$ cat config.mk
export PLATFORM = ihp-sg13g2
export DESIGN_NAME = parse_unit_flat
export DESIGN_NICKNAME = d
export VERILOG_FILES = /design/src/rtl/parse_unit_if.sv /design/src/rtl/parse_unit.sv /design/src/flat_wrapper.sv
export SDC_FILE = /design/constraint.sdc
export NUM_CORES = 1
export LEC_CHECK = 0
export BUFFER_PORTS_ARGS = -buffer_cell sg13g2_buf_2
export CAP_MARGIN = 20
export CORE_AREA = 17 17 336 339
export DETAILED_ROUTE_END_ITERATION = 8
export DIE_AREA = 0 0 353 356
export GPL_TIMING_DRIVEN = 1
export MAX_ROUTING_LAYER = Metal4
export PLACE_DENSITY = 0.53
export SETUP_SLACK_MARGIN = 0.5
export SYNTH_ARGS = -nofsm -noshare
export SYNTH_HDL_FRONTEND = slang
export SYNTH_SLANG_ARGS = --single-unit
export TNS_END_PERCENT = 100
$ cat constraint.sdc
create_clock -name clock_i -period 1.8 [get_ports clock_i]
set_input_delay 0.36 -clock clock_i [delete_from_list [all_inputs] [get_ports clock_i]]
set_output_delay 0.36 -clock clock_i [all_outputs]
set_load 0.01 [all_outputs]
$ cat src/rtl/parse_unit_if.sv
// Fetch-side bundle input and issue-side decoded instruction output of the
// parse stage, bundled so the stage and its neighbours share one port list.
interface parse_unit_if #(
  parameter int INSTR_WIDTH = 30
);
  logic                     enable_i;
  logic [15:0]              pc_i;
  logic [2*INSTR_WIDTH-1:0] data_i;

  logic                     enable_o;
  logic [15:0]              pc_o;
  logic                     slot_o;
  logic                     format_o;
  logic                     branch_o;
  logic [6:0]               opcode_o;
  logic [4:0]               primReg_o;
  logic [4:0]               secReg_o;
  logic [15:0]              imm_o;

  modport master (
    output enable_i, pc_i, data_i,
    input  enable_o, pc_o, slot_o, format_o, branch_o, opcode_o,
           primReg_o, secReg_o, imm_o
  );

  modport slave (
    input  enable_i, pc_i, data_i,
    output enable_o, pc_o, slot_o, format_o, branch_o, opcode_o,
           primReg_o, secReg_o, imm_o
  );
endinterface

$ cat src/rtl/parse_unit.sv
// Parse stage: buffers two-instruction bundles from fetch, drops NOP slots
// and issues one decoded instruction per cycle toward decode.
module parse_unit #(
  parameter int FIFO_DEPTH  = 4,
  parameter int INSTR_WIDTH = 30
) (
  input  logic            clock_i,
  input  logic            reset_i,
  input  logic            flushBack_i,
  input  logic            stall_i,
  output logic            stall_o,
  output logic            overflow_o,
  parse_unit_if.slave     bus
);

  localparam int PW = $clog2(FIFO_DEPTH);
  localparam int CW = PW + 1;
  localparam logic [CW-1:0] DEPTH_C  = CW'(FIFO_DEPTH);
  localparam logic [CW-1:0] ALMOST_C = CW'(FIFO_DEPTH - 1);

  typedef enum logic {SLOT0, SLOT1} slot_state_t;

  logic [15:0]              pc_mem   [FIFO_DEPTH];
  logic [2*INSTR_WIDTH-1:0] data_mem [FIFO_DEPTH];

  logic [PW-1:0] rd_ptr, wr_ptr;
  logic [CW-1:0] count, count_next;
  slot_state_t   state, state_next;

  logic [INSTR_WIDTH-1:0] h0, h1, issue_instr;
  logic push, pop, issue_valid, issue_slot, drop;

  assign h0 = data_mem[rd_ptr][2*INSTR_WIDTH-1:INSTR_WIDTH];
  assign h1 = data_mem[rd_ptr][INSTR_WIDTH-1:0];

  // Slot selection: skip zero slots, stay on a bundle only while slot1 still has work.
  always_comb begin
    pop         = 1'b0;
    issue_valid = 1'b0;
    issue_slot  = 1'b0;
    issue_instr = h0;
    state_next  = state;
    if (flushBack_i) begin
      state_next = SLOT0;
    end else if (!stall_i && count != '0) begin
      case (state)
        SLOT0: begin
          if (h0 != '0) begin
            issue_valid = 1'b1;
            if (h1 != '0) state_next = SLOT1;
            else          pop = 1'b1;
          end else begin
            pop = 1'b1;
            if (h1 != '0) begin
              issue_valid = 1'b1;
              issue_slot  = 1'b1;
              issue_instr = h1;
            end
          end
        end
        SLOT1: begin
          issue_valid = 1'b1;
          issue_slot  = 1'b1;
          issue_instr = h1;
          pop         = 1'b1;
          state_next  = SLOT0;
        end
        default: state_next = SLOT0;
      endcase
    end
  end

  // A full buffer can still accept when the head leaves in the same cycle.
  assign push = bus.enable_i && !flushBack_i && (count != DEPTH_C || pop);
  assign drop = bus.enable_i && !flushBack_i && !push;

  always_comb begin
    count_next = count;
    if (flushBack_i) begin
      count_next = '0;
    end else begin
      case ({push, pop})
        2'b10:   count_next = count + 1'b1;
        2'b01:   count_next = count - 1'b1;
        default: count_next = count;
      endcase
    end
  end

  always_ff @(posedge clock_i) begin
    if (push) begin
      pc_mem[wr_ptr]   <= bus.pc_i;
      data_mem[wr_ptr] <= bus.data_i;
    end
  end

  always_ff @(posedge clock_i or negedge reset_i) begin
    if (!reset_i) begin
      state      <= SLOT0;
      rd_ptr     <= '0;
      wr_ptr     <= '0;
      count      <= '0;
      stall_o    <= 1'b0;
      overflow_o <= 1'b0;
    end else begin
      state   <= state_next;
      count   <= count_next;
      stall_o <= (count_next >= ALMOST_C);
      if (drop) overflow_o <= 1'b1;
      if (flushBack_i) begin
        rd_ptr <= '0;
        wr_ptr <= '0;
      end else begin
        if (push) wr_ptr <= wr_ptr + 1'b1;
        if (pop)  rd_ptr <= rd_ptr + 1'b1;
      end
    end
  end

  // Decoded fields only change on a real issue; an idle cycle just clears valid.
  always_ff @(posedge clock_i or negedge reset_i) begin
    if (!reset_i) begin
      bus.enable_o  <= 1'b0;
      bus.pc_o      <= '0;
      bus.slot_o    <= 1'b0;
      bus.format_o  <= 1'b0;
      bus.branch_o  <= 1'b0;
      bus.opcode_o  <= '0;
      bus.primReg_o <= '0;
      bus.secReg_o  <= '0;
      bus.imm_o     <= '0;
    end else if (flushBack_i) begin
      bus.enable_o <= 1'b0;
    end else if (!stall_i) begin
      bus.enable_o <= issue_valid;
      if (issue_valid) begin
        bus.pc_o      <= pc_mem[rd_ptr];
        bus.slot_o    <= issue_slot;
        bus.format_o  <= issue_instr[29];
        bus.branch_o  <= issue_instr[28];
        bus.opcode_o  <= issue_instr[27:21];
        bus.primReg_o <= issue_instr[20:16];
        bus.secReg_o  <= issue_instr[29] ? 5'd0 : issue_instr[15:11];
        bus.imm_o     <= issue_instr[29] ? issue_instr[15:0] : 16'd0;
      end
    end
  end

endmodule

$ cat src/flat_wrapper.sv
// flat-port wrapper written by rule: the top's interface ports become plain ports
module parse_unit_flat 
#(
  parameter int FIFO_DEPTH  = 4,
  parameter int INSTR_WIDTH = 30
)
  (clock_i, reset_i, flushBack_i, stall_i, stall_o, overflow_o, bus_enable_i, bus_pc_i, bus_data_i, bus_enable_o, bus_pc_o, bus_slot_o, bus_format_o, bus_branch_o, bus_opcode_o, bus_primReg_o, bus_secReg_o, bus_imm_o);
  parse_unit_if #(.INSTR_WIDTH(INSTR_WIDTH)) bus_i ();
  input  logic clock_i;
  input  logic reset_i;
  input  logic flushBack_i;
  input  logic stall_i;
  output logic stall_o;
  output logic overflow_o;
  input wire logic [$bits(bus_i.enable_i)-1:0] bus_enable_i;
  input wire logic [$bits(bus_i.pc_i)-1:0] bus_pc_i;
  input wire logic [$bits(bus_i.data_i)-1:0] bus_data_i;
  output wire logic [$bits(bus_i.enable_o)-1:0] bus_enable_o;
  output wire logic [$bits(bus_i.pc_o)-1:0] bus_pc_o;
  output wire logic [$bits(bus_i.slot_o)-1:0] bus_slot_o;
  output wire logic [$bits(bus_i.format_o)-1:0] bus_format_o;
  output wire logic [$bits(bus_i.branch_o)-1:0] bus_branch_o;
  output wire logic [$bits(bus_i.opcode_o)-1:0] bus_opcode_o;
  output wire logic [$bits(bus_i.primReg_o)-1:0] bus_primReg_o;
  output wire logic [$bits(bus_i.secReg_o)-1:0] bus_secReg_o;
  output wire logic [$bits(bus_i.imm_o)-1:0] bus_imm_o;
  assign bus_i.enable_i = bus_enable_i;
  assign bus_i.pc_i = bus_pc_i;
  assign bus_i.data_i = bus_data_i;
  assign bus_enable_o = bus_i.enable_o;
  assign bus_pc_o = bus_i.pc_o;
  assign bus_slot_o = bus_i.slot_o;
  assign bus_format_o = bus_i.format_o;
  assign bus_branch_o = bus_i.branch_o;
  assign bus_opcode_o = bus_i.opcode_o;
  assign bus_primReg_o = bus_i.primReg_o;
  assign bus_secReg_o = bus_i.secReg_o;
  assign bus_imm_o = bus_i.imm_o;
  parse_unit #(.FIFO_DEPTH(FIFO_DEPTH), .INSTR_WIDTH(INSTR_WIDTH)) u_core (.clock_i(clock_i), .reset_i(reset_i), .flushBack_i(flushBack_i), .stall_i(stall_i), .stall_o(stall_o), .overflow_o(overflow_o), .bus(bus_i));
endmodule
$ cat ihp-sg13g2_excerpts/config.mk
# Some lines of ihp-sg13g2/config.mk
# A value set with ?= is a default, which the design's own settings replace.
export DONT_USE_CELLS += \
sg13g2_lgcp_1 \
sg13g2_sighold \
sg13g2_slgcp_1 \
sg13g2_dfrbp_2
export MIN_ROUTING_LAYER    ?= Metal2
export MAX_ROUTING_LAYER    ?= Metal5
$ cat ihp-sg13g2_excerpts/tech.lef
# Some lines of ihp-sg13g2/lef/sg13g2_tech.lef
LAYER Metal2
  TYPE ROUTING ;
  DIRECTION VERTICAL ;
  PITCH 0.48 ;
  WIDTH 0.20 ;
END Metal2
LAYER Metal3
  TYPE ROUTING ;
  DIRECTION HORIZONTAL ;
  PITCH 0.42 ;
  WIDTH 0.20 ;
END Metal3
LAYER Metal4
  TYPE ROUTING ;
  DIRECTION VERTICAL ;
  PITCH 0.48 ;
  WIDTH 0.20 ;
END Metal4
LAYER Metal5
  TYPE ROUTING ;
  DIRECTION HORIZONTAL ;
  PITCH 0.42 ;
  WIDTH 0.20 ;
END Metal5
# Some lines of ihp-sg13g2/lef/sg13g2_stdcell.lef
SITE CoreSite
  CLASS CORE ;
  SIZE 0.48 BY 3.78 ;
END CoreSite
$ cat ihp-sg13g2_excerpts/setRC.tcl
# Some lines of ihp-sg13g2/setRC.tcl
# Resistance in kohm and capacitance in pF, per um of wire. Final timing uses extracted values instead.
set_layer_rc -layer Metal2 -resistance 2.53519E-03 -capacitance 1.69121E-04
set_layer_rc -layer Metal3 -resistance 1.54329E-03 -capacitance 1.82832E-04
set_layer_rc -layer Metal4 -resistance 6.31424E-04 -capacitance 1.66454E-04
set_layer_rc -layer Metal5 -resistance 6.84051E-04 -capacitance 8.57431E-05
set_wire_rc -signal -resistance 2.07259E-03 -capacitance 1.73072E-04
set_wire_rc -clock -resistance 2.48603E-03 -capacitance 1.44812E-04
$ cat ihp-sg13g2_excerpts/cells.lib
/* Excerpt of the cell library that the flow read, with its values unchanged. Cells: for some kinds
   of gate, the type with the most total area after synthesis of the first run. Some cells of the
   worst setup path after synthesis of the first run are included. Delay tables are given for some
   arcs of that path. The other tables are samples, cut to their first index points. Other cells,
   attributes and tables are omitted. */
/* ihp-sg13g2/lib/sg13g2_stdcell_typ_1p20V_25C.lib */
library (sg13g2_stdcell_typ_1p20V_25C) {
  delay_model : table_lookup;
  capacitive_load_unit (1,pf);
  leakage_power_unit : "1pW";
  time_unit : "1ns";
  voltage_unit : "1V";
  nom_temperature : 25;
  nom_voltage : 1.2;
  operating_conditions (sg13g2_stdcell_typ_1p20V_25C) {
    process : 1;
    temperature : 25;
    voltage : 1.2;
  }
  power_lut_template (POWER_7x7ds1) {
    variable_1 : input_transition_time;
    variable_2 : total_output_net_capacitance;
  }
  lu_table_template (TIMING_DELAY_7x7ds1) {
    variable_1 : input_net_transition;
    variable_2 : total_output_net_capacitance;
  }
  power_lut_template (passive_POWER_7x1ds1) {
    variable_1 : input_transition_time;
  }
  cell (sg13g2_buf_16) {
    area : 45.36;
    cell_leakage_power : 1385.39;
    pin (X) {
      direction : "output";
      function : "A";
      max_capacitance : 4.8;
    }
    pin (A) {
      direction : "input";
      capacitance : 0.0170499;
      rise_capacitance : 0.0173358;
      fall_capacitance : 0.016764;
    }
  }
  cell (sg13g2_dfrbpq_1) {
    area : 48.9888;
    cell_leakage_power : 510.516;
    pin (Q) {
      direction : "output";
      function : "IQ";
      max_capacitance : 0.3;
    }
    pin (CLK) {
      direction : "input";
      capacitance : 0.00276968;
      rise_capacitance : 0.00296935;
      fall_capacitance : 0.00253673;
      internal_power () {
        rise_power (passive_POWER_7x1ds1) {
          index_1 ("0.0186, 0.0966, 0.174");
          values ( \
            "0.0110468, 0.0106605, 0.0106869" \
          );
        }
      }
    }
    pin (D) {
      direction : "input";
      capacitance : 0.00141962;
      rise_capacitance : 0.00140953;
      fall_capacitance : 0.00142972;
    }
    pin (RESET_B) {
      direction : "input";
      capacitance : 0.00508666;
      rise_capacitance : 0.00509659;
      fall_capacitance : 0.00507838;
    }
    ff (IQ,IQN) {
      clear : "RESET_B'";
      clocked_on : "CLK";
      next_state : "D";
    }
  }
  cell (sg13g2_mux2_1) {
    area : 18.144;
    cell_leakage_power : 246.339;
    pin (X) {
      direction : "output";
      function : "(!S*A0)+(S*A1)";
      max_capacitance : 0.3;
      internal_power () {
        related_pin : "S";
        rise_power (POWER_7x7ds1) {
          index_1 ("0.0186, 0.0966");
          index_2 ("0.001, 0.0234, 0.039");
          values ( \
            "0.00907677, 0.00945737, 0.00948487", \
            "0.00898543, 0.00934673, 0.00940513" \
          );
        }
      }
    }
    pin (A0) {
      direction : "input";
      capacitance : 0.00278055;
      rise_capacitance : 0.00282301;
      fall_capacitance : 0.00273808;
    }
    pin (A1) {
      direction : "input";
      capacitance : 0.00288461;
      rise_capacitance : 0.0029269;
      fall_capacitance : 0.00284232;
    }
    pin (S) {
      direction : "input";
      capacitance : 0.00505031;
      rise_capacitance : 0.00509659;
      fall_capacitance : 0.00500403;
    }
  }
  cell (sg13g2_nand2_1) {
    area : 7.2576;
    cell_leakage_power : 81.2456;
    pin (Y) {
      direction : "output";
      function : "!(A*B)";
      max_capacitance : 0.3;
    }
    pin (A) {
      direction : "input";
      capacitance : 0.00288593;
      rise_capacitance : 0.00292764;
      fall_capacitance : 0.00284422;
    }
    pin (B) {
      direction : "input";
      capacitance : 0.00297812;
      rise_capacitance : 0.00309603;
      fall_capacitance : 0.0028602;
    }
  }
  cell (sg13g2_nor4_1) {
    area : 10.8864;
    pin (Y) {
      direction : "output";
      function : "!(A+B+C+D)";
      max_capacitance : 0.3;
      timing () {
        related_pin : "D";
        timing_sense : negative_unate;
        timing_type : combinational;
        cell_rise (TIMING_DELAY_7x7ds1) {
          index_1 ("0.0186, 0.0966, 0.174, 0.3294, 0.6408, 1.263, 2.5074");
          index_2 ("0.001, 0.0234, 0.039, 0.0648, 0.108, 0.18, 0.3");
          values ( \
            "0.0712824, 0.340684, 0.524092, 0.827121, 1.33399, 2.17858, 3.58569", \
            "0.0957404, 0.36616, 0.550425, 0.854404, 1.36177, 2.2068, 3.61504", \
            "0.114737, 0.393262, 0.577371, 0.881373, 1.38924, 2.23396, 3.64324", \
            "0.142229, 0.450934, 0.636209, 0.939482, 1.44672, 2.29249, 3.70033", \
            "0.181979, 0.553765, 0.752806, 1.06226, 1.56895, 2.41377, 3.82111", \
            "0.239627, 0.705366, 0.941185, 1.28362, 1.81035, 2.65385, 4.05714", \
            "0.326447, 0.919395, 1.21411, 1.62979, 2.23262, 3.13332, 4.55137" \
          );
        }
      }
    }
    pin (A) {
      direction : "input";
      capacitance : 0.00298675;
      rise_capacitance : 0.0029524;
      fall_capacitance : 0.00302109;
    }
    pin (B) {
      direction : "input";
      capacitance : 0.003003;
      rise_capacitance : 0.00299387;
      fall_capacitance : 0.00301212;
    }
    pin (C) {
      direction : "input";
      capacitance : 0.00297233;
      rise_capacitance : 0.00298617;
      fall_capacitance : 0.00295848;
    }
    pin (D) {
      direction : "input";
      capacitance : 0.00283259;
      rise_capacitance : 0.00292446;
      fall_capacitance : 0.00274073;
    }
  }
  cell (sg13g2_o21ai_1) {
    area : 9.072;
    cell_leakage_power : 126.64;
    pin (Y) {
      direction : "output";
      function : "!((A1+A2)*B1)";
      max_capacitance : 0.3;
      timing () {
        related_pin : "A2";
        timing_sense : negative_unate;
        timing_type : combinational;
        cell_rise (TIMING_DELAY_7x7ds1) {
          index_1 ("0.0186, 0.0966, 0.174, 0.3294, 0.6408, 1.263, 2.5074");
          index_2 ("0.001, 0.0234, 0.039, 0.0648, 0.108, 0.18, 0.3");
          values ( \
            "0.0584838, 0.216364, 0.323736, 0.501108, 0.797254, 1.29094, 2.11355", \
            "0.0878974, 0.251992, 0.359716, 0.537206, 0.834034, 1.32767, 2.1505", \
            "0.108542, 0.286795, 0.394957, 0.572486, 0.869307, 1.3633, 2.186", \
            "0.138326, 0.351492, 0.466028, 0.646014, 0.942668, 1.43697, 2.25916", \
            "0.182284, 0.454787, 0.590403, 0.787454, 1.09313, 1.58775, 2.4096", \
            "0.246029, 0.602823, 0.773941, 1.01491, 1.36082, 1.8818, 2.7062", \
            "0.341258, 0.812032, 1.03885, 1.34698, 1.78162, 2.39048, 3.28783" \
          );
        }
      }
    }
    pin (A1) {
      direction : "input";
      capacitance : 0.00337155;
      rise_capacitance : 0.00346418;
      fall_capacitance : 0.00327892;
    }
    pin (A2) {
      direction : "input";
      capacitance : 0.0033406;
      rise_capacitance : 0.00352754;
      fall_capacitance : 0.00315366;
    }
    pin (B1) {
      direction : "input";
      capacitance : 0.00320963;
      rise_capacitance : 0.00329962;
      fall_capacitance : 0.00311964;
    }
  }
}
# Cells and area after synthesis of the first run, for the excerpt's cell types
[synth_cells_by_type]
columns = ["lib_cell", "n", "total_area_um2"]
rows = [
  ["dfrbpq_1", 367, 17978.9],
  ["mux2_1", 326, 5914.9],
  ["buf_16", 20, 907.2],
  ["o21ai_1", 44, 399.2],
  ["nand2_1", 47, 341.1],
  ["nor4_1", 14, 152.4],
  ["other types (23)", 225, 4489.7],
  ["all cells", 1043, 30183.4],
]

# Worst setup path after synthesis of the first run, arc by arc
# Ideal clock, no wire load.
[synth_path_start]
path_kind = "register to register"
launch_clock_arrival_ns = 0.0000
[synth_path_arcs]
columns = ["lib_cell", "pins", "edge_in_out", "input_slew_ns", "fanout", "load_cap_pF", "arc_delay_ns"]
rows = [
  ["dfrbpq_1", "CLK -> Q", "rise -> rise", 0.0000, 1, 0.0087, 0.1698],
  ["buf_8", "A -> X", "rise -> rise", 0.0467, 6, 0.0512, 0.0893],
  ["buf_4", "A -> X", "rise -> rise", 0.0397, 10, 0.0983, 0.1614],
  ["mux4_1", "S0 -> X", "rise -> fall", 0.1118, 2, 0.0059, 0.2569],
  ["nor4_1", "D -> Y", "fall -> rise", 0.0477, 1, 0.0026, 0.0991],
  ["and4_1", "D -> X", "rise -> rise", 0.1088, 3, 0.0090, 0.2008],
  ["a221oi_1", "B2 -> Y", "rise -> fall", 0.0626, 1, 0.0036, 0.0781],
  ["buf_4", "A -> X", "fall -> fall", 0.0729, 8, 0.0263, 0.1062],
  ["o21ai_1", "A2 -> Y", "fall -> rise", 0.0363, 5, 0.0156, 0.1694],
  ["nand4_1", "C -> Y", "rise -> fall", 0.1891, 1, 0.0036, 0.1472],
  ["buf_4", "A -> X", "fall -> fall", 0.0928, 4, 0.0274, 0.1166],
  ["buf_16", "A -> X", "fall -> fall", 0.0377, 10, 0.0971, 0.0894],
  ["buf_16", "A -> X", "fall -> fall", 0.0345, 10, 0.0500, 0.0794],
  ["mux2_1", "S -> X", "fall -> rise", 0.0258, 1, 0.0014, 0.1199],
]
[synth_capture]
arrival_ns = 1.8833
t_required_ns = 1.6822
setup_slack_ns = -0.2012

==> impl_metrics.csv, run 1 <==
group,metric,value,unit
status,status,"complete, but fails checks",
status,violations,"negative setup slack",
die,die_y,356,um
timing,max_slew.worst_pin.slew,401,ps
placed_design,pre_cts_slack,-815,ps
global_routing,grt_pass1_vias,12100,
setup_path,critPathTopFamily,"buffers and inverters",
die,die-width,353,um
drt,via_per_inst,5.53,
synthesis,synth.avg_cell_area,28.9,um2
clock_tree,cts.clk_slew.worst_paths,30,ps
setup_path,worst-path-buf-inv,7,
synthesis,syn_inst,1043,
die,dieArea,0.126,mm2
clock_tree,cts-htree-levels,3,
drt,wirelength,62900,um
power_and_ir_drop,p_per_area,632,mW/mm2
setup_path,critical-path-slowest-cell,"mux4_1",
setup_path,cp_common_cell,"buf_2",
synthesis,ys_types,29,
setup_path,critPathCaptureType,"flip-flop",
die,taps,0,
synthesis,synth-seq-cells,367,
setup_path,start_kind,"flip-flop",
global_routing,track_usage,0.0904,
flow_run,drv_cap,0,
die,pin_count,136,
placed_design,port_buffers,135,
clock_tree,clk_path_buf_depth,3,
die,core_area,0.101,mm2
drt,via_count,10600,
cells_and_area,drive_gt1_frac,0.189,
clock_tree,clock_latency,290,ps
placed_design,dp.cells,1829,
timing,maxSlewViolCount,0,
synthesis,ys_seq_area_frac,0.596,
placed_design,dp_hpwl,49600,um
timing,finalClockSkew,16.4,ps
power_and_ir_drop,vdd_drop_max,10.7,mV
cells_and_area,stdcell_count,1924,
cells_and_area,antennaDiodeCount,0,
power_and_ir_drop,p_int,21400,uW
timing,fin_crit_sh,1.28,
power_and_ir_drop,combPwrFrac,0.158,
timing,period_minus_slack,2300,ps
power_and_ir_drop,p_switching,4840,uW
setup_path,crit_fanout,8,
setup_path,critical_path_class,"reg -> reg",
drt,drc,0,
timing,hold_violations,0,
timing,setup_viol,366,
timing,grt_setup_unrepaired,"yes",
setup_path,critical_path_arrival,2460,ps
setup_path,crit_chain,"buf_16, buf_8, mux4_1, nor4_2, buf_2, and4_1, a221oi_1, o21ai_1, buf_2, nand4_1, buf_2, buf_8, buf_4, mux2_1",
clock_tree,clock-sinks,367,
timing,setup_ws,-504,ps
power_and_ir_drop,switching_share,0.185,
global_routing,grt_pass1_wl,93200,um
synthesis,synthTopCellsByArea,"dfrbpq_1 60%, mux2_1 20%, mux4_1 9.6%, buf_16 3.0%, o21ai_1 1.3%",
global_routing,antenna_found_initial,0,
global_routing,grt_max_degree,9,
timing,slew_headroom,0.840,
global_routing,overflow,0,
synthesis,yosys.area.top_type_share,0.596,
die,initial_utilization,0.298,
clock_tree,root_buffer,"buf_16",
cells_and_area,postLayoutCoreUtil,0.410,
timing,fanout_violations,0,
timing,fmax,434,MHz
die,core.rowCount,84,
clock_tree,tritoncts,"built",
placed_design,gp_congestion,0.644,
power_and_ir_drop,p_leak,4.09,uW
drt,antenna_left,0,
setup_path,crit_required,1960,ps
cells_and_area,syn_to_final_growth,37.4,%
drt,drtPass1Iterations,4,
setup_path,max_stage_delay,270,ps
clock_tree,cts_hold_buf,0,
clock_tree,cts_buffers,55,
synthesis,yosys.area.top_type,"dfrbpq_1",
power_and_ir_drop,pwr-share-clk,0.268,
hold_path,hp-class,"reg -> reg",
drt,drt_iter0_drc,379,
synthesis,syn_area,0.0302,mm2
power_and_ir_drop,seqPwrFrac,0.575,
synthesis,yosys_warnings,1,
drt,avgRoutedWirePerCell,32.7,um
cells_and_area,fin_nets,2004,
[power groups by stage]
stage / clock network (uW) / registers [uW] / logic, uW
final: 7020 / 15100 / 4130
after global placement: 0 / 15100 / 3840
after global routing: 7410 / 15300 / 4520
after CTS: 7110 / 15100 / 4150
after detailed placement: 0 / 15200 / 3900
after floorplan: 0 / 14900 / 2090
[worst reg2reg max path: stages, from the launching register on]
cell and delay (ps):
dfrbpq_2 220, buf_16 100, buf_8 110, mux4_1 270, nor4_2 140, buf_2 120
and4_1 180, a221oi_1 120, o21ai_1 130, buf_2 130, nand4_1 160, buf_2 150
buf_8 100, buf_4 110, mux2_1 140
[placed cells by master, fill, tap and decap left out, types with 6 or more instances in the layout]
cell      Yosys  routed
a21o_1        7       6
a22oi_1      26      26
buf_1        25     332
buf_16       20     123
buf_2         6     147
buf_4        23      14
buf_8         5      40
dfrbpq_1    367     366
mux2_1      326     326
mux4_1       76      76
nand2_1      47      22
nand2_2       0      25
nor2_1       14      14
nor4_2        0      11
o21ai_1      44      44
tiehi         1     304
[worst paths after layout]
kind	cells past startpoint	to	slack [ps]	startpoint
worst max-delay path	14	u_core.data_mem[1][48]	-500	u_core.rd_ptr[0]
min in group asynchronous	1	u_core.bus.imm_o[5]	340	reset_i
worst min-delay path	1	u_core.overflow_o	280	u_core.overflow_o
worst min register to register	1	u_core.overflow_o	280	u_core.overflow_o
worst max register to register	14	u_core.data_mem[1][48]	-500	u_core.rd_ptr[0]
max in group asynchronous	3	u_core.wr_ptr[0]	980	reset_i
[area by class of cell]
class                           count  area (um2)
Timing Repair Buffer              599        7880
Sequential cell                   367       18000
Clock inverter                      1        5.44
Clock buffer                       57        2590
Multi-Input combinational cell    593       10800
Fill cell                        5858       59700
Tie cell                          304        2210
Inverter                            3        16.3
[per-stage QoR]
stage                     hold slack (ps)  cell area, um2  setup TNS [ps]  power [uW]
final                                 278           41500         -146120       26200
after global routing                  240           41500         -203810       27200
after CTS                             241           41400         -138790       26400
after detailed placement              273           36500         -236970       19100
after global placement                274           36500         -212810       19000
after floorplan                       286           33000          -37310       17000
[routing by layer]
metal,GRT usage,vias up,wire length [um]
Metal4,0.000135,0,569
Metal3,0.126,94,33100
Metal2,0.136,4805,29200
Metal1,-,5742,-
Metal5,-,-,0
[synthesized netlist by cell type, drive strengths merged]
master,number
a21o,7
a21oi,5
a221oi,1
a22oi,26
and2,2
and4,4
buf,79
dfrbpq,367
inv,3
mux2,326
mux4,76
nand2,47
nand2b,5
nand3,5
nand3b,3
nand4,4
nor2,14
nor2b,5
nor3,1
nor4,14
o21ai,44
or2,2
tiehi,1
xnor2,1
xor2,1
[state kept, by name, indices dropped and copies added (netlist names), 3 cells and up]
name	cells
u_core.bus.imm_o	16
u_core.bus.opcode_o	7
u_core.bus.pc_o	16
u_core.bus.primReg_o	5
u_core.bus.secReg_o	5
u_core.count	3
u_core.data_mem	240
u_core.pc_mem	64
[logic make-up (layout without fill, tap and decap cells)]
family                    count (synthesis)  in the layout  synth area share
other                                     1            304          0.000240
muxes                                   402            402             0.292
DFF                                     367            367             0.596
and+or+nand+nor                         106            106            0.0304
xor gates and xnor gates                  2              2          0.000962
buffers and inverters                    82            660            0.0534
AOI/OAI and AO/OA                        83             83            0.0275
[repair_timing]
item,4_1_cts,5_1_grt
gates resized for setup,154,3
pin swaps,28,5
setup buffers,27,10
endpoints found under the setup margin,367,367
(Power assumes the default switching activity.)
==> inputs of run 2 (changes only) <==
--- a/config.mk
+++ b/config.mk
@@ -5,15 +5,17 @@
 export SDC_FILE = /design/constraint.sdc
 export NUM_CORES = 1
 export LEC_CHECK = 0
+export ABC_AREA = 1
 export BUFFER_PORTS_ARGS = -buffer_cell sg13g2_buf_2
 export CAP_MARGIN = 20
-export CORE_AREA = 17 17 336 339
+export CORE_AREA = 17 17 348 351
 export DETAILED_ROUTE_END_ITERATION = 8
-export DIE_AREA = 0 0 353 356
+export DIE_AREA = 0 0 365 368
 export GPL_TIMING_DRIVEN = 1
 export MAX_ROUTING_LAYER = Metal4
 export PLACE_DENSITY = 0.53
 export SETUP_SLACK_MARGIN = 0.5
+export SKIP_LAST_GASP = 1
 export SYNTH_ARGS = -nofsm -noshare
 export SYNTH_HDL_FRONTEND = slang
 export SYNTH_SLANG_ARGS = --single-unit
==> impl_metrics.csv, run 2 <==
group,metric,value,unit
status,status,"complete, but fails checks",
status,violations,"negative setup slack",
timing,maxSlewViolCount,0,
power_and_ir_drop,vdd_drop_max,21.0,mV
die,taps,0,
synthesis,synth.avg_cell_area,16.2,um2
drt,via_per_inst,5.37,
synthesis,synthTopCellsByArea,"dfrbpq_1 55%, nand2_1 15%, o21ai_1 9.8%, nand3_1 3.4%, buf_8 2.6%",
timing,hold_violations,0,
die,initial_utilization,0.299,
timing,slew_headroom,0.871,
timing,setup_ws,-419,ps
die,pin_count,136,
cells_and_area,layout_commonest_cell,"nand2_1",
power_and_ir_drop,pwr-share-clk,0.263,
timing,grt_setup_unrepaired,"yes",
placed_design,gp_congestion,0.588,
cells_and_area,multi_input_area,0.0117,mm2
clock_tree,clock-sinks,367,
clock_tree,tritoncts,"built",
timing,finalClockSkew,7.77,ps
die,die_y,368,um
synthesis,syn_area,0.0325,mm2
timing,fmax,451,MHz
timing,fanout_violations,0,
die,dieArea,0.134,mm2
timing,whs,280,ps
setup_path,critical_path_class,"reg -> reg",
clock_tree,cts.clk_slew.worst_paths,30,ps
synthesis,synth_flop_cell,"dfrbpq_1",
global_routing,grt_max_degree,9,
clock_tree,cts_buffers,55,
hold_path,hp-class,"reg -> reg",
cells_and_area,largest_reg_flops,240,
cells_and_area,top_regs,"u_core.data_mem (240), u_core.pc_mem (64)",
drt,drtPass1Iterations,5,
power_and_ir_drop,combPwrFrac,0.166,
synthesis,yosys.area.top_type,"dfrbpq_1",
power_and_ir_drop,p_int,21200,uW
cells_and_area,stdcell_count,2860,
cells_and_area,fin_nets,2940,
setup_path,critPathCaptureType,"flip-flop",
cells_and_area,antennaDiodeCount,0,
cells_and_area,regMostFlops,"u_core.data_mem",
die,core_area,0.109,mm2
setup_path,crit_required,1940,ps
power_and_ir_drop,p_switching,5690,uW
drt,avgRoutedWirePerCell,26.5,um
global_routing,grt_pass1_wl,112000,um
cells_and_area,postLayoutCoreUtil,0.419,
setup_path,start_kind,"flip-flop",
drt,drc,0,
synthesis,synth_most_common_cell,"nand2_1",
cells_and_area,final_cell_mix,"578 x nand2_1, 365 x dfrbpq_1, 350 x o21ai_1",
power_and_ir_drop,p_per_area,589,mW/mm2
cells_and_area,syn_to_final_growth,40.4,%
power_and_ir_drop,p_leak,4.29,uW
power_and_ir_drop,report.power.total,26900,uW
drt,antenna_left,0,
placed_design,dp.cells,2670,
drt,drt_iter0_drc,678,
clock_tree,clk_path_buf_depth,3,
synthesis,synth_common_cells,"681 x nand2_1, 367 x dfrbpq_1, 350 x o21ai_1, 134 x inv_1, 122 x nand3_1",
synthesis,ys_types,28,
global_routing,overflow,0,
global_routing,track_usage,0.0977,
cells_and_area,fillers,6645,
synthesis,yosys.area.top_type_share,0.553,
die,die-width,365,um
setup_path,critical_path_arrival,2360,ps
cells_and_area,drive_gt1_frac,0.206,
placed_design,dp_hpwl,58800,um
timing,max_slew.worst_pin.slew,323,ps
drt,via_count,15300,
placed_design,port_buffers,135,
cells_and_area,seqCellArea,0.0180,mm2
die,core.rowCount,87,
global_routing,antenna_found_initial,0,
timing,period_minus_slack,2220,ps
clock_tree,root_buffer,"buf_16",
synthesis,synth-seq-cells,367,
power_and_ir_drop,seqPwrFrac,0.572,
drt,wirelength,75900,um
clock_tree,cts-htree-levels,3,
clock_tree,clock_latency,290,ps
synthesis,ys_seq_area_frac,0.553,
synthesis,syn_inst,2000,
setup_path,crit_fanout,8,
drt,wl_metal2,38300,um
drt,metal3_length,35400,um
flow_run,drv_cap,0,
placed_design,pre_cts_slack,-527,ps
power_and_ir_drop,switching_share,0.212,
synthesis,yosys_warnings,1,
timing,setup_viol,364,
timing,fin_crit_sh,1.23,
global_routing,grt_pass1_vias,15900,
drt,dr_wl_metal4,2150,um
[run 2: power groups by stage]
stage / Sequential (uW) / Clock [uW] / Combinational [uW]
after floorplan: 15100 / 0 / 2190
after CTS: 15400 / 7150 / 3950
after global routing: 15600 / 7460 / 4950
final: 15400 / 7060 / 4440
after global placement: 15400 / 0 / 3660
after detailed placement: 15400 / 0 / 3730
[run 2: routing by layer]
metal / vias up / track usage / share of wire
Metal5: - / - / 0
Metal4: 0 / 0.00142 / 0.028
Metal3: 286 / 0.125 / 0.47
Metal2: 6851 / 0.161 / 0.50
Metal1: 8211 / - / -
[run 2: metrics by stage]
stage | cell area (um2) | TNS (ps)
final | 45600 | -124540
after detailed placement | 38100 | -141380
after CTS | 41600 | -80240
after global routing | 45600 | -167010
after global placement | 38100 | -113020
after floorplan | 34900 | -7100
[run 2: worst paths after layout]
kind                       cells after the start         startpoint  slack, ps                     end
max                                           23   u_core.rd_ptr[0]       -420   u_core.data_mem[2][5]
min                                            1  u_core.overflow_o        280       u_core.overflow_o
max reg2reg                                   23   u_core.rd_ptr[0]       -420   u_core.data_mem[2][5]
min reg2reg                                    1  u_core.overflow_o        280       u_core.overflow_o
max in group asynchronous                      4            reset_i        930  u_core.bus.opcode_o[0]
min in group asynchronous                      2            reset_i        440     u_core.bus.imm_o[4]
[run 2: layout make-up]
| class | instances | area share |
|---|---|---|
| clock buffer | 57 | 0.0567 |
| clock inverter | 1 | 0.000119 |
| inverter | 137 | 0.0180 |
| multi-input combinational | 1360 | 0.257 |
| sequential | 367 | 0.394 |
| tie | 304 | 0.0484 |
| timing repair buffer | 634 | 0.225 |
[run 2: logic make-up after synthesis]
| group | share of synthesized area |
|---|---|
| muxes | 0.00894 |
| DFF | 0.553 |
| buffers and inverters | 0.101 |
| xor gates and xnor gates | 0.000447 |
| other | 0.000223 |
| and+or+nand+nor | 0.212 |
| AOI/OAI and AO/OA | 0.124 |
[run 2: timing repair]
action,4_1_cts,5_1_grt
setup endpoints to repair,367,367
pin swaps,21,74
gates cloned,0,0
hold endpoints to repair,0,0
resized for setup,73,323
setup buffers,60,72
hold buffers,0,0
[run 2: worst max-delay path: stages (launching register included)]
cell      delay [ps]
dfrbpq_2         240
inv_8             70
buf_8             90
buf_8             80
buf_4             90
nand2_1           30
nand3_1           90
nand2_2           80
nand2_1           60
nor2_1            70
nand2_1           80
nor2_2            70
nand2_2           80
nand3_1           70
nand2_2           70
nand2b_2          40
and2_2           120
buf_2             90
nand3_1           90
buf_4            120
buf_16            90
buf_16            80
buf_16            70
o21ai_1           90
==> inputs of run 3 (changes only) <==
--- a/config.mk
+++ b/config.mk
@@ -8,12 +8,12 @@
 export ABC_AREA = 1
 export BUFFER_PORTS_ARGS = -buffer_cell sg13g2_buf_2
 export CAP_MARGIN = 20
-export CORE_AREA = 17 17 348 351
+export CORE_AREA = 17 17 273 276
 export DETAILED_ROUTE_END_ITERATION = 8
-export DIE_AREA = 0 0 365 368
+export DIE_AREA = 0 0 290 293
 export GPL_TIMING_DRIVEN = 1
 export MAX_ROUTING_LAYER = Metal4
-export PLACE_DENSITY = 0.53
+export PLACE_DENSITY = 0.78
 export SETUP_SLACK_MARGIN = 0.5
 export SKIP_LAST_GASP = 1
 export SYNTH_ARGS = -nofsm -noshare
==> impl_metrics.csv, run 3 (synthesized netlist as in run 2, its figures left out) <==
group,metric,value,unit
setup_path,max_stage_delay,230,ps
timing,finalClockSkew,15.5,ps
cells_and_area,syn_to_final_growth,39.1,%
cells_and_area,multi_input_area,0.0118,mm2
drt,via_count,17000,
flow_run,drv_cap,0,
cells_and_area,final_cell_mix,"550 x nand2_1, 366 x dfrbpq_1, 350 x o21ai_1",
timing,grt_setup_unrepaired,"yes",
drt,dr_wl_metal4,8210,um
hold_path,hp-class,"in -> reg",
global_routing,track_usage,0.147,
global_routing,grt_pass1_wl,107000,um
power_and_ir_drop,p_leak,1.74,uW
cells_and_area,fillers,2677,
global_routing,antenna_found_initial,0,
timing,period_minus_slack,2490,ps
cells_and_area,fin_area,0.0452,mm2
drt,wl_metal2,42300,um
placed_design,placed_cell_area,0.0375,mm2
cells_and_area,fin_nets,2869,
setup_path,critical-path-slowest-cell,"dfrbpq_2",
setup_path,crit_chain,"inv_8, buf_4, buf_8, buf_16, buf_16, buf_4, nand2_1, nand3_1, nand2_2, nand2_2, nor2_2, nand2_2, nor2_2, nand2_2, nand3_1, nand2_2, nand2b_2, and2_2, nand3_1, buf_8, buf_16, buf_16, o21ai_1",
setup_path,critical_path_arrival,2670,ps
clock_tree,cts_hold_buf,0,
clock_tree,cts-htree-levels,3,
die,pin_count,136,
timing,maxSlewViolCount,0,
drt,drt_iter0_drc,1491,
timing,fanout_violations,0,
timing,setup_viol,367,
cells_and_area,layout_commonest_cell,"nand2_1",
die,die-width,290,um
drt,avgRoutedWirePerCell,29.5,um
power_and_ir_drop,vdd_drop_max,14.4,mV
cells_and_area,antennaDiodeCount,0,
setup_path,crit_fanout,8,
timing,fmax,401,MHz
cells_and_area,largest_reg_flops,240,
cells_and_area,postLayoutCoreUtil,0.689,
setup_path,critPathLaunch,"u_core.rd_ptr[0]",
global_routing,grt_max_degree,9,
clock_tree,cts_buffers,55,
timing,slew_headroom,0.897,
cells_and_area,seqCellArea,0.0180,mm2
clock_tree,clock-sinks,367,
setup_path,timing.rr.start,"u_core.rd_ptr[0]",
placed_design,dp_hpwl,53900,um
clock_tree,tritoncts,"built",
die,initial_utilization,0.495,
cells_and_area,regMostFlops,"u_core.data_mem",
hold_path,worstHoldStart,"flushBack_i",
cells_and_area,top_regs,"u_core.data_mem (240), u_core.pc_mem (64)",
drt,wirelength,82300,um
status,violations,"negative setup slack",
die,taps,0,
setup_path,cp_common_cell,"nand2_2",
timing,max_slew.worst_pin.slew,259,ps
die,dieArea,0.0850,mm2
global_routing,overflow,0,
drt,via_per_inst,6.10,
setup_path,critPathTopFamily,"simple AND/OR/NAND/NOR gates",
setup_path,crit_required,1980,ps
power_and_ir_drop,p_per_area,590,mW/mm2
placed_design,gp_congestion,0.597,
global_routing,grt_pass1_vias,15600,
drt,antenna_left,0,
clock_tree,clk_path_buf_depth,3,
timing,fin_crit_sh,1.38,
cells_and_area,drive_gt1_frac,0.219,
die,core_area,0.0656,mm2
setup_path,critPathCaptureType,"flip-flop",
setup_path,critical_path_class,"reg -> reg",
drt,drtPass1Iterations,5,
clock_tree,clock_latency,340,ps
setup_path,worst-path-buf-inv,9,
die,die_y,293,um
drt,drc,0,
drt,metal3_length,31700,um
clock_tree,cts.clk_slew.worst_paths,30,ps
setup_path,start_kind,"flip-flop",
status,status,"complete, but fails checks",
clock_tree,root_buffer,"buf_8",
timing,hold_violations,0,
timing,setup_ws,-691,ps
die,core.rowCount,68,
placed_design,port_buffers,135,
-- run 3: power breakdown --
part | total [uW] | internal (uW) | switching, uW
Sequential | 15400 | 14400 | 1060
Combinational | 4650 | 2120 | 2530
Clock | 6600 | 4220 | 2380
Total | 26700 | 20700 | 5970
-- run 3: path summary, 6_finish.rpt --
path / endpoint / slack [ps] / cells past startpoint
max in group asynchronous: u_core.bus.opcode_o[4] / 970 / 3
min in group asynchronous: u_core.bus.secReg_o[3] / 290 / 1
hold / removal: u_core.count[1] / 200 / 2
setup reg to reg: u_core.data_mem[0][12] / -690 / 23
hold reg to reg: u_core.overflow_o / 280 / 1
setup / recovery: u_core.data_mem[0][12] / -690 / 23
-- run 3: routing by layer --
metal / share of wire / track usage / up-vias
Metal1: - / - / 8085
Metal2: 0.51 / 0.275 / 7900
Metal3: 0.39 / 0.158 / 1031
Metal4: 0.10 / 0.00418 / 0
Metal5: 0 / - / -
-- run 3: worst register-to-register path, stage by stage (launching register included) --
cell	delay, ps
dfrbpq_2	230
inv_8	40
buf_4	80
buf_8	80
buf_16	80
buf_16	80
buf_4	90
nand2_1	50
nand3_1	130
nand2_2	100
nand2_2	60
nor2_2	80
nand2_2	60
nor2_2	60
nand2_2	80
nand3_1	80
nand2_2	70
nand2b_2	50
and2_2	140
nand3_1	190
buf_8	160
buf_16	100
buf_16	90
o21ai_1	150
-- run 3: timing repair --
| action | 4_1_cts | 5_1_grt |
|---|---|---|
| gates resized for setup | 88 | 377 |
| pin swaps | 32 | 85 |
| setup buffers | 34 | 54 |
| endpoints found under the setup margin | 367 | 367 |
-- run 3: stage by stage --
stage	worst slack, ps	setup TNS, ps	total power (uW)	hold WS (ps)	std cells
after floorplan	-28.7	-7100	17300	266	2303
after global placement	-285	-71680	18800	276	2641
after detailed placement	-665	-209220	19100	280	2643
after CTS	-288	-75650	25800	164	2735
after global routing	-848	-246730	27600	155	2789
final	-691	-196230	26700	197	2789
-- run 3: final cells by class --
class / count / area share
Clock buffer: 57 / 0.0529
Sequential cell: 367 / 0.398
Inverter: 137 / 0.0174
Multi-Input combinational cell: 1360 / 0.261
Tie cell: 304 / 0.0488
Timing Repair Buffer: 563 / 0.222
Clock inverter: 1 / 0.000120
